`config.mk`:
```
export PLATFORM = ihp-sg13g2
export DESIGN_NAME = req_arbiter_8
export DESIGN_NICKNAME = d
export VERILOG_FILES = /design/src/rtl/req_arbiter_8.sv
export SDC_FILE = /design/constraint.sdc
export NUM_CORES = 1
export LEC_CHECK = 0
export ABC_AREA = 0
export BUFFER_PORTS_ARGS = -buffer_cell sg13g2_buf_2
export CORE_MARGIN = 20
export CORE_UTILIZATION = 45
export CTS_CLUSTER_SIZE = 6
export DETAILED_ROUTE_END_ITERATION = 16
export PLACE_DENSITY_LB_ADDON = 0.3
export SETUP_SLACK_MARGIN = 0.3
export SYNTH_ARGS = -nofsm -noshare
export SYNTH_HDL_FRONTEND = slang
export SYNTH_SLANG_ARGS = --single-unit
export TNS_END_PERCENT = 100
```
`constraint.sdc`:
```
create_clock -name clk -period 1.8 [get_ports clk]
set_input_delay 0 -clock clk [delete_from_list [all_inputs] [get_ports clk]]
set_output_delay 0 -clock clk [all_outputs]
set_load 0.005 [all_outputs]
```
`src/rtl/req_arbiter_8.sv`:
```
// Eight-way request arbiter with fixed-priority or round-robin selection and a bounded grant tenure.
// All outputs are registered; bit 7 wins under fixed priority.
module req_arbiter_8 #(
  parameter int MAX_HOLD    = 16,
  parameter int RR_PTR_INIT = 0
) (
  input  logic       clk,
  input  logic       rst,
  input  logic [7:0] req,
  input  logic       mode,
  output logic [7:0] gnt,
  output logic [2:0] gnt_id,
  output logic       gnt_vld,
  output logic       busy
);

  typedef enum logic [1:0] {
    IDLE    = 2'd0,
    GRANT   = 2'd1,
    RELEASE = 2'd2
  } state_t;

  localparam bit         HOLD_EN   = (MAX_HOLD != 0);
  localparam logic [7:0] HOLD_LAST = 8'((MAX_HOLD == 0) ? 0 : MAX_HOLD - 1);
  localparam logic [2:0] PTR_INIT  = 3'(RR_PTR_INIT);

  state_t     state, state_nxt;
  logic [7:0] hold_cnt, hold_cnt_nxt;
  logic [2:0] ptr, ptr_nxt;
  logic [2:0] last_id, last_id_nxt;
  logic       expired, expired_nxt;
  logic [7:0] gnt_nxt;
  logic [2:0] gnt_id_nxt;
  logic       gnt_vld_nxt;
  logic       busy_nxt;
  logic [7:0] cand;
  logic [3:0] arb;

  // Returns {found, winner}; round-robin searches upward from base with wrap.
  function automatic logic [3:0] arbitrate(input logic [7:0] c, input logic rr,
                                           input logic [2:0] base);
    logic       found;
    logic [2:0] win;
    logic [2:0] idx;
    found = 1'b0;
    win   = 3'd0;
    if (!rr) begin
      for (int i = 0; i < 8; i++) begin
        if (c[i]) begin
          found = 1'b1;
          win   = 3'(i);
        end
      end
    end else begin
      for (int k = 7; k >= 0; k--) begin
        idx = base + 3'(k);
        if (c[idx]) begin
          found = 1'b1;
          win   = idx;
        end
      end
    end
    return {found, win};
  endfunction

  function automatic logic [7:0] sat_inc(input logic [7:0] v);
    return (v == 8'hFF) ? v : v + 8'd1;
  endfunction

  always_comb begin
    state_nxt    = state;
    hold_cnt_nxt = hold_cnt;
    ptr_nxt      = ptr;
    last_id_nxt  = last_id;
    expired_nxt  = expired;
    gnt_nxt      = gnt;
    gnt_id_nxt   = gnt_id;
    gnt_vld_nxt  = gnt_vld;
    busy_nxt     = busy;
    // The expired mask only ever applies to the one arbitration right after a timeout.
    cand = req & ~(expired ? (8'd1 << last_id) : 8'd0);
    arb  = arbitrate(cand, mode, ptr);

    case (state)
      IDLE, RELEASE: begin
        expired_nxt = 1'b0;
        if (arb[3]) begin
          state_nxt    = GRANT;
          gnt_nxt      = 8'd1 << arb[2:0];
          gnt_id_nxt   = arb[2:0];
          gnt_vld_nxt  = 1'b1;
          hold_cnt_nxt = 8'd0;
          busy_nxt     = 1'b1;
        end else begin
          state_nxt   = IDLE;
          gnt_nxt     = 8'd0;
          gnt_id_nxt  = 3'd0;
          gnt_vld_nxt = 1'b0;
          busy_nxt    = 1'b0;
        end
      end
      GRANT: begin
        hold_cnt_nxt = sat_inc(hold_cnt);
        if (!req[gnt_id] || (HOLD_EN && hold_cnt == HOLD_LAST)) begin
          // A dropped request takes precedence over a simultaneous timeout.
          expired_nxt = req[gnt_id];
          state_nxt   = RELEASE;
          gnt_nxt     = 8'd0;
          gnt_id_nxt  = 3'd0;
          gnt_vld_nxt = 1'b0;
          busy_nxt    = 1'b1;
          last_id_nxt = gnt_id;
          ptr_nxt     = gnt_id + 3'd1;
        end
      end
      default: begin
        state_nxt   = IDLE;
        gnt_nxt     = 8'd0;
        gnt_id_nxt  = 3'd0;
        gnt_vld_nxt = 1'b0;
        busy_nxt    = 1'b0;
        expired_nxt = 1'b0;
      end
    endcase
  end

  always_ff @(posedge clk or posedge rst) begin
    if (rst) begin
      state    <= IDLE;
      hold_cnt <= 8'd0;
      ptr      <= PTR_INIT;
      last_id  <= 3'd0;
      expired  <= 1'b0;
      gnt      <= 8'd0;
      gnt_id   <= 3'd0;
      gnt_vld  <= 1'b0;
      busy     <= 1'b0;
    end else begin
      state    <= state_nxt;
      hold_cnt <= hold_cnt_nxt;
      ptr      <= ptr_nxt;
      last_id  <= last_id_nxt;
      expired  <= expired_nxt;
      gnt      <= gnt_nxt;
      gnt_id   <= gnt_id_nxt;
      gnt_vld  <= gnt_vld_nxt;
      busy     <= busy_nxt;
    end
  end

endmodule

```
==> results of run 1 <==
[synthesized netlist by cell type (all sizes together), types with 10 or more instances]
| library cell | number | area share, % |
|---|---|---|
| o21ai | 50 | 9.9 |
| nand2 | 33 | 5.3 |
| dfrbpq | 29 | 31 |
| nor2 | 22 | 3.5 |
| a21oi | 19 | 3.9 |
| inv | 17 | 2.1 |
| buf | 16 | 2.7 |
| and2 | 15 | 3.0 |
| mux2 | 14 | 5.6 |
| a221oi | 12 | 3.8 |
| mux4 | 11 | 9.2 |
| nand3 | 11 | 2.2 |
| nand2b | 10 | 2.2 |
| nor3 | 10 | 2.0 |
[stage by stage]
step / instances / total power [mW] / utilization [%]
after detailed placement: 431 / 3.55 / 57.5
after global placement: 431 / 3.52 / 57.5
final: 479 / 4.28 / 64.0
after global routing: 479 / 4.54 / 64.0
after floorplan: 324 / 2.75 / -
after CTS: 463 / 4.09 / 61.9
[final timing paths]
path / startpoint / to / slack [ps]
setup / recovery: last_id[0]$_DFFE_PP0P_ / gnt[4]$_DFFE_PP0P_ / -90
max in group asynchronous: rst / hold_cnt[5]$_DFFE_PP0P_ / 1460
min in group clk: gnt[3]$_DFFE_PP0P_ / gnt[3]$_DFFE_PP0P_ / 280
setup reg to reg: last_id[0]$_DFFE_PP0P_ / gnt[4]$_DFFE_PP0P_ / -90
hold reg to reg: gnt[3]$_DFFE_PP0P_ / gnt[3]$_DFFE_PP0P_ / 280
hold / removal: rst / gnt[2]$_DFFE_PP0P_ / 50
[metal layers]
layer | routed length (um) | vias up | global-route usage [%]
Metal1 | - | 1534 | -
Metal2 | 6030 | 1441 | 21.1
Metal3 | 5020 | 186 | 11.9
Metal4 | 1040 | 2 | 0.261
Metal5 | 6 | - | 0
[power by group]
| part | switching [mW] | total [mW] | internal, mW |
|---|---|---|---|
| Combinational | 1.28 | 2.55 | 1.27 |
| Sequential | 0.157 | 1.36 | 1.21 |
| Clock | 0.164 | 0.371 | 0.206 |
| Total | 1.60 | 4.28 | 2.69 |
[logic make-up after synthesis]
family | after synthesis | synth area share, %
xor+xnor | 2 | 0.635
mux | 25 | 14.8
compound gates | 95 | 21.2
buf+inv | 33 | 4.80
flops | 29 | 31.1
simple gates | 140 | 27.5
[final cells by class]
class | instances | area, um^2
fill | 490 | 3410
clock inverter | 3 | 16.3
sequential | 29 | 1430
clock buffer | 12 | 152
timing repair buffer | 156 | 1340
inverter | 17 | 94.3
multi-input combinational | 262 | 3040
[worst reg2reg max path, stage by stage, from the launching register on]
cell      delay [ps]
dfrbpq_2         220
buf_1             80
nor2b_2          140
a21oi_2           80
buf_2            120
mux4_1           250
buf_1            100
nand3b_1         110
and2_2           120
a22oi_1          100
o21ai_1           70
buf_2            100
buf_1             80
nor4_2           100
a21o_1           100
[registers in the layout, summed over array words and instances (netlist names)]
signal / count
gnt_id: 3
gnt: 8
last_id: 3
hold_cnt: 8
state: 2
expired: 1
ptr: 3
busy: 1
[what timing repair did]
item                                    4_1_cts  5_1_grt
gates resized for setup                      21       16
pin swaps                                    23       29
endpoints found under the setup margin       22       22
setup buffers                                17       16
==> flow_summary_export.csv, run 1 <==
group,metric,value,unit
power_and_ir_drop,peakVddDrop,12.6,mV
critical_path,cpPeakStageDelay,250,ps
clock_tree,clock_sinks,29,
placed_design,postPlaceCellArea,0.00545,mm^2
global_route,grt_max_degree,9,
floorplanning,nWellTaps,0,
sta,hold_violations,0,
floorplanning,die-area,0.0198,mm^2
synth,yosysSeqAreaShare,31.1,%
critical_path,critPathCaptureType,"flop",
route,detail-route-antenna-nets,0,
critical_path,reg2reg_depth,14,
floorplanning,start_util,48.2,%
clock_tree,clk_pin_slew,40,ps
global_route,grt_pass1_wl,18.0,mm
critical_path,cp_max_fo,7,
clock_tree,clk_latency,220,ps
critical_path,cp_cell_sequence,"buf_1, nor2b_2, a21oi_2, buf_2, mux4_1, buf_1, nand3b_1, and2_2, a22oi_1, o21ai_1, buf_2, buf_1, nor4_2, a21o_1",
sta,post-route-min-period,1890,ps
clock_tree,tritoncts,"built",
status,violations,"setup timing",
clock_tree,htreeDepth,3,
route,vias,3163,
synth,yosysWarnings,1,
placed_design,place_hpwl,9.26,mm
sta,rsz0062_at_grt,"yes",
critical_path,crit_top_cell,"buf_1",
final_layout,final_cell_mix,"buf_1 (107), o21ai_1 (50), buf_2 (42)",
final_layout,stdcell_area,0.00607,mm^2
route,wl_per_cell,25.2,um
clock_tree,root_buffer,"buf_4",
critical_path,criticalPathCategory,"flop to flop",
synth,yosys_register_bits,29,
clock_tree,cts_hold_buf,0,
final_layout,antenna_cells,0,
placed_design,place_ws,-112,ps
global_route,grt.overflow.total,0,
synth,synthFlopType,"dfrbpq_1",
sta,fin_worst_skew,5.71,ps
critical_path,path_depth,14,
sta,fanout_violations,0,
sta,period_share,105,%
clock_tree,cts_buffers,9,
synth,syn-num-nets,335,
sta,slew_headroom,86.2,%
final_layout,syn2layout_area_growth,32.7,%
sta,whs,54.6,ps
floorplanning,rows,25,
sta,setup-tns-final,-505,ps
floorplanning,ioPinCount,24,
synth,syn_inst,324,
sta,final_max_slew_viol_count,0,
synth,syn_area_per_cell,14.1,um^2
critical_path,worstPathRequired,1900,ps
sta,setup_ws,-86.5,ps
route,drtPass1Iterations,5,
power_and_ir_drop,power_density,706,mW/mm^2
sta,timing.fmax,530,MHz
synth,yosys.cell_types.count,35,
power_and_ir_drop,p_leak,252,nW
floorplanning,core-area,0.00948,mm^2
final_layout,final_common_cell,"buf_1",
floorplanning,die_h,141,um
route,wl,12.1,mm
critical_path,cp_num_buf_inv,5,
critical_path,critPathLaunchType,"flop",
global_route,grt_usage,8.02,%
critical_path,worstPathArrival,1990,ps
clock_tree,clk_path_buf_depth,2,
global_route,antenna_found_initial,0,
sta,setup_viol,9,
critical_path,cpMaxStageDelayCell,"mux4_1",
route,via_per_inst,6.60,
route,drc,0,
critical_path,path_delay_family,"buffers and inverters",
worst_hold_path,hp-class,"input pin to asynchronous set/reset pin",
final_layout,fin_nets,486,
flow_run,maxCapViolCount,0,
route,drt_first_iter_violations,284,
final_layout,drive_gt1_share,20.3,%
placed_design,gp_congestion,0.511,
synth,syn_area,0.00457,mm^2
status,status,"finished with violations",
sta,tightestPinTransition,346,ps
global_route,grt_pass1_vias,2814,
floorplanning,die_w,141,um
placed_design,io_buffers,23,
No activity file was read; power rests on OpenSTA's default activity.
==> run 2: changes to the inputs <==
--- a/config.mk
+++ b/config.mk
@@ -5,7 +5,7 @@
 export SDC_FILE = /design/constraint.sdc
 export NUM_CORES = 1
 export LEC_CHECK = 0
-export ABC_AREA = 0
+export ABC_AREA = 1
 export BUFFER_PORTS_ARGS = -buffer_cell sg13g2_buf_2
 export CORE_MARGIN = 20
 export CORE_UTILIZATION = 45
==> flow_summary_export.csv, run 2 <==
group,metric,value,unit
status,status,"complete, no violations",
final_layout,drive_gt1_share,31.8,%
global_route,grt.busiest_layer,"Metal2",
global_route,grt_max_degree,9,
route,wl,8.72,mm
floorplanning,ioPinCount,24,
final_layout,reg.largest.list,"gnt: 8 flops, hold_cnt: 8 flops",
global_route,grtUsagemetal3,11.1,%
worst_hold_path,hp-class,"input pin to asynchronous set/reset pin",
placed_design,gp_congestion,0.495,
critical_path,worstPathArrival,1750,ps
floorplanning,nWellTaps,0,
critical_path,r2r-start,"expired$_DFFE_PP0P_",
synth,synthMostInstantiatedCell,"nand2_1",
placed_design,place_hpwl,6.35,mm
floorplanning,die-area,0.0182,mm^2
clock_tree,clk_pin_slew,40,ps
sta,period_share,92.3,%
final_layout,final_cell_mix,"nand2_1 (63), nand3_1 (57), buf_1 (50)",
floorplanning,die_w,135,um
critical_path,path_delay_family,"simple AND/OR/NAND/NOR gates",
clock_tree,htreeDepth,3,
sta,hold_violations,0,
critical_path,crit_top_cell,"nand2_2",
sta,setup_viol,0,
critical_path,cpMaxStageDelayCell,"dfrbpq_1",
sta,slew_headroom,86.2,%
sta,timing.fmax,602,MHz
synth,syn-num-nets,355,
critical_path,criticalPathCategory,"flop to flop",
final_layout,syn2layout_area_growth,24.5,%
synth,synth_area_leader_cell,"dfrbpq_1",
sta,fin_worst_skew,3.69,ps
global_route,grt_use_metal2,15.3,%
critical_path,cp_max_fo,5,
clock_tree,cts_buffers,9,
final_layout,antenna_cells,0,
clock_tree,clk_path_buf_depth,2,
global_route,grt_pass1_vias,2375,
synth,syn_area_per_cell,11.8,um^2
route,via_per_inst,5.57,
critical_path,cp_cell_sequence,"inv_2, nor2_2, nand2_2, nand3_1, nand3_1, buf_2, nand3_1, nand2_1, nand2_1, nand2_1, nand2_2, nand2_2, nand2_2, nand2_2, nand2_2, nand2_2, a21oi_2, nand3_1, nand2_1",
global_route,grt.overflow.total,0,
route,drtPass1Iterations,4,
synth,syn_area,0.00404,mm^2
sta,tightestPinTransition,346,ps
global_route,grt_usage,6.47,%
sta,rsz0062_at_grt,"yes",
synth,synth.area.top_cells,"dfrbpq_1 (35%), nand2_1 (17%), nand3_1 (13%)",
global_route,grt_pass1_wl,13.4,mm
synth,synth_common_cells,"nand2_1 (92), nand3_1 (57), inv_1 (45)",
global_route,metal4_usage,0,%
clock_tree,clk_latency,210,ps
synth,yosys.cell_types.count,25,
synth,synthFlopType,"dfrbpq_1",
synth,syn_inst,344,
route,wl_per_cell,20.1,um
clock_tree,tritoncts,"built",
clock_tree,root_buffer,"buf_4",
final_layout,final_core_util,58.7,%
clock_tree,clock_sinks,29,
critical_path,cpPeakStageDelay,190,ps
floorplanning,rows,24,
critical_path,cp-startpoint,"expired$_DFFE_PP0P_",
sta,fanout_violations,0,
placed_design,io_buffers,23,
final_layout,final_common_cell,"nand2_1",
route,drt_first_iter_violations,129,
global_route,antenna_found_initial,0,
sta,post-route-min-period,1660,ps
synth,synth_top_cell_area_share,35.1,%
floorplanning,die_h,135,um
floorplanning,start_util,47.1,%
synth,yosys_register_bits,29,
flow_run,maxCapViolCount,0,
sta,final_max_slew_viol_count,0,
synth,yosysWarnings,1,
route,drc,0,
critical_path,worstPathRequired,1890,ps
synth,yosysSeqAreaShare,35.1,%
final_layout,fillCellCount,506,
critical_path,cp_num_buf_inv,2,
critical_path,critPathCaptureType,"flop",
critical_path,critPathLaunchType,"flop",
route,vias,2419,
final_layout,fin_nets,444,
route,detail-route-antenna-nets,0,
floorplanning,core-area,0.00858,mm^2
==> run 2: cell types whose count changed in the layout (fill, tap and decap cells not counted), sizes merged, moves of 7 or more <==
cell / previous run / this run
or2: 7 / 0
mux2: 14 / 0
nand2: 33 / 106
inv: 20 / 52
and2: 15 / 5
nor3: 10 / 1
nand3: 11 / 57
o21ai: 50 / 16
nor4: 9 / 1
mux4: 11 / 0
nor2: 22 / 34
buf: 168 / 91
a221oi: 12 / 0
==> run 2: what timing repair did <==
item | 4_1_cts | 5_1_grt
endpoints found under the setup margin | 22 | 22
hold buffers | 0 | 0
pin swaps | 34 | 31
gates resized for setup | 41 | 39
setup buffers | 26 | 18
==> run 2: final cells by class <==
type,instances,area [um^2],share of cell area (%)
clock inverters,3,16.3,0.324
flip-flops and latches,29,1440,28.5
clock buffers,9,131,2.59
repair buffers,82,693,13.8
inverters,49,301,5.98
multi-input cells,262,2460,48.8
==> run 2: stage by stage <==
| step | instance area (um^2) | setup TNS [ps] | hold slack (ps) | instances | worst slack, ps |
|---|---|---|---|---|---|
| 2_1_floorplan | 4040 | 0 | 162 | 344 | 349 |
| 3_3_place_gp | 4290 | 0 | 235 | 378 | 106 |
| 3_5_place_dp | 4290 | 0 | 239 | 378 | 75.7 |
| 4_1_cts | 4760 | 0 | 91.3 | 416 | 203 |
| 5_1_grt | 5030 | -7.36 | 88.8 | 434 | -5.94 |
| 6_report | 5030 | 0 | 92.8 | 434 | 139 |
==> run 2: cells by family (layout without fill, tap and decap cells) <==
logic type | after synthesis | after routing | share of synthesized area [%]
compound gates | 42 | 42 | 10.6
flops | 29 | 29 | 35.1
xor+xnor | 3 | 3 | 1.08
simple gates | 217 | 217 | 44.7
buf+inv | 53 | 143 | 8.43
==> run 2: path summary, 6_finish.rpt <==
kind | to | slack, ps | cells after the start
max | gnt[4]$_DFFE_PP0P_ | 140 | 19
min | hold_cnt[1]$_DFFE_PP0P_ | 90 | 2
max reg2reg | gnt[4]$_DFFE_PP0P_ | 140 | 19
min reg2reg | gnt[1]$_DFFE_PP0P_ | 290 | 2
max in group asynchronous | last_id[2]$_DFFE_PP0P_ | 1230 | 4
min in group clk | gnt_id[0]$_DFFE_PP0P_ | 100 | 4
==> run 2: per-layer routing <==
metal,vias to the layer above,wire [um]
Metal2,1058,4600
Metal1,1316,-
Metal4,0,194
Metal5,-,0
Metal3,45,3930
Power of run 2 is not shown: default switching activity piles up to over one toggle a cycle in this logic, so the estimate is an artifact.
==> run 3: changes to the inputs <==
--- a/config.mk
+++ b/config.mk
@@ -12,6 +12,7 @@
 export CTS_CLUSTER_SIZE = 6
 export DETAILED_ROUTE_END_ITERATION = 16
 export PLACE_DENSITY_LB_ADDON = 0.3
+export RECOVER_POWER = 50
 export SETUP_SLACK_MARGIN = 0.3
 export SYNTH_ARGS = -nofsm -noshare
 export SYNTH_HDL_FRONTEND = slang
==> flow_summary_export.csv, run 3 (synthesis results as in run 2) <==
group,metric,value,unit
sta,tightestPinTransition,346,ps
floorplanning,die-area,0.0182,mm^2
sta,timing.fmax,602,MHz
critical_path,r2r-start,"expired$_DFFE_PP0P_",
critical_path,cp_max_fo,5,
final_layout,final_common_cell,"nand2_1",
sta,slew_headroom,86.2,%
final_layout,syn2layout_area_growth,24.0,%
placed_design,place_hpwl,6.35,mm
clock_tree,clk_path_buf_depth,2,
status,status,"complete, no violations",
critical_path,cp-startpoint,"expired$_DFFE_PP0P_",
clock_tree,htreeDepth,3,
clock_tree,clk_pin_slew,40,ps
global_route,grt_usage,6.47,%
worst_hold_path,hp-class,"input pin to asynchronous set/reset pin",
critical_path,crit_end,"gnt[4]$_DFFE_PP0P_",
clock_tree,root_buffer,"buf_4",
clock_tree,cts_buffers,9,
critical_path,criticalPathCategory,"flop to flop",
critical_path,critPathCaptureType,"flop",
placed_design,postPlaceCellArea,0.00429,mm^2
critical_path,cp_cell_sequence,"inv_2, nor2_2, nand2_2, nand3_1, nand3_1, buf_2, nand3_1, nand2_1, nand2_1, nand2_1, nand2_2, nand2_2, nand2_2, nand2_2, nand2_2, nand2_2, a21oi_2, nand3_1, nand2_1",
floorplanning,die_h,135,um
floorplanning,rows,24,
sta,fin_worst_skew,3.69,ps
global_route,grt.overflow.total,0,
sta,rsz0062_at_grt,"yes",
final_layout,final_cells,434,
floorplanning,nWellTaps,0,
placed_design,dp.cells,378,
critical_path,path_depth,19,
clock_tree,clock_sinks,29,
route,detail-route-antenna-nets,0,
route,via_per_inst,5.58,
route,drtPass1Iterations,4,
sta,whs,90.3,ps
floorplanning,die_w,135,um
placed_design,place_ws,75.7,ps
critical_path,crit_top_cell,"nand2_2",
global_route,grt_pass1_vias,2375,
route,wl,8.70,mm
floorplanning,core-area,0.00858,mm^2
sta,period_share,92.3,%
global_route,antenna_found_initial,0,
critical_path,r2r_end,"gnt[4]$_DFFE_PP0P_",
sta,final_max_slew_viol_count,0,
global_route,grt_max_degree,9,
critical_path,rrSetupSlack,140,ps
placed_design,gp_congestion,0.495,
route,drt_first_iter_violations,130,
placed_design,io_buffers,23,
final_layout,drive_gt1_share,29.5,%
critical_path,critPathLaunchType,"flop",
critical_path,path_delay_family,"simple AND/OR/NAND/NOR gates",
route,wl_per_cell,20.1,um
sta,setup_viol,0,
floorplanning,start_util,47.1,%
final_layout,stdcell_area,0.00502,mm^2
final_layout,fin_nets,444,
floorplanning,ioPinCount,24,
sta,hold_violations,0,
clock_tree,cts_hold_buf,0,
critical_path,cpMaxStageDelayCell,"dfrbpq_1",
critical_path,worstPathRequired,1890,ps
final_layout,reg.largest.list,"gnt: 8 flops, hold_cnt: 8 flops",
critical_path,cpPeakStageDelay,190,ps
clock_tree,clk_latency,210,ps
flow_run,maxCapViolCount,0,
sta,fanout_violations,0,
global_route,grt_pass1_wl,13.4,mm
critical_path,worstPathArrival,1750,ps
sta,setup_ws,139,ps
critical_path,reg2reg_depth,19,
clock_tree,tritoncts,"built",
route,vias,2422,
sta,post-route-min-period,1660,ps
final_layout,final_cell_mix,"nand2_1 (63), buf_1 (59), nand3_1 (57)",
route,drc,0,
final_layout,antenna_cells,0,
critical_path,cp_num_buf_inv,2,
## run 3: changes by cell type in the layout (fill, tap and decap cells not counted)
| cell | change |
|---|---|
| dfrbpq_1 | +1 |
| buf_2 | -9 |
| dfrbpq_2 | -1 |
| buf_1 | +9 |
## run 3: layout make-up
cell class              instances  area [um^2]
inverters                      49          301
clock inverters                 3         16.3
multi-input cells             262         2460
flip-flops and latches         29         1440
fillers                       511         3560
clock buffers                   9          131
repair buffers                 82          677
## run 3: worst reg2reg max path, stage by stage, from the launching register on
cell      delay (ps)
dfrbpq_1         190
inv_2             40
nor2_2           130
nand2_2          100
nand3_1          100
nand3_1          130
buf_2            110
nand3_1           40
nand2_1           60
nand2_1           40
nand2_1           60
nand2_2           40
nand2_2           50
nand2_2           30
nand2_2           50
nand2_2           30
nand2_2           60
a21oi_2          110
nand3_1          120
nand2_1           50
## run 3: repair_timing
item,4_1_cts,5_1_grt
endpoints found under the setup margin,22,22
setup buffers,26,18
pin swaps,34,31
resized for setup,41,39
## run 3: worst min-delay path by stage
stage	to	depth (start not counted)	startpoint
4_1_cts	hold_cnt[1]$_DFFE_PP0P_	2	rst
6_report	hold_cnt[1]$_DFFE_PP0P_	2	rst
5_1_grt	hold_cnt[1]$_DFFE_PP0P_	2	rst
2_1_floorplan	gnt[0]	0	gnt[0]$_DFFE_PP0P_
3_3_place_gp	gnt[2]	1	gnt[2]$_DFFE_PP0P_
3_5_place_dp	gnt[4]	1	gnt[4]$_DFFE_PP0P_
## run 3: routing by layer
layer	vias to the layer above	wire length (um)	global-route usage, %
Metal5	-	0	0
Metal4	0	213	0
Metal3	47	3930	11.1
Metal2	1059	4560	15.3
Metal1	1316	-	-
## run 3: through the flow
stage	TNS [ps]	util, %
2_1_floorplan	0	-
3_3_place_gp	0	50.1
3_5_place_dp	0	50.1
4_1_cts	0	55.5
5_1_grt	-7.36	58.5
6_report	0	58.5
Power of run 3 is left out for the same reason.
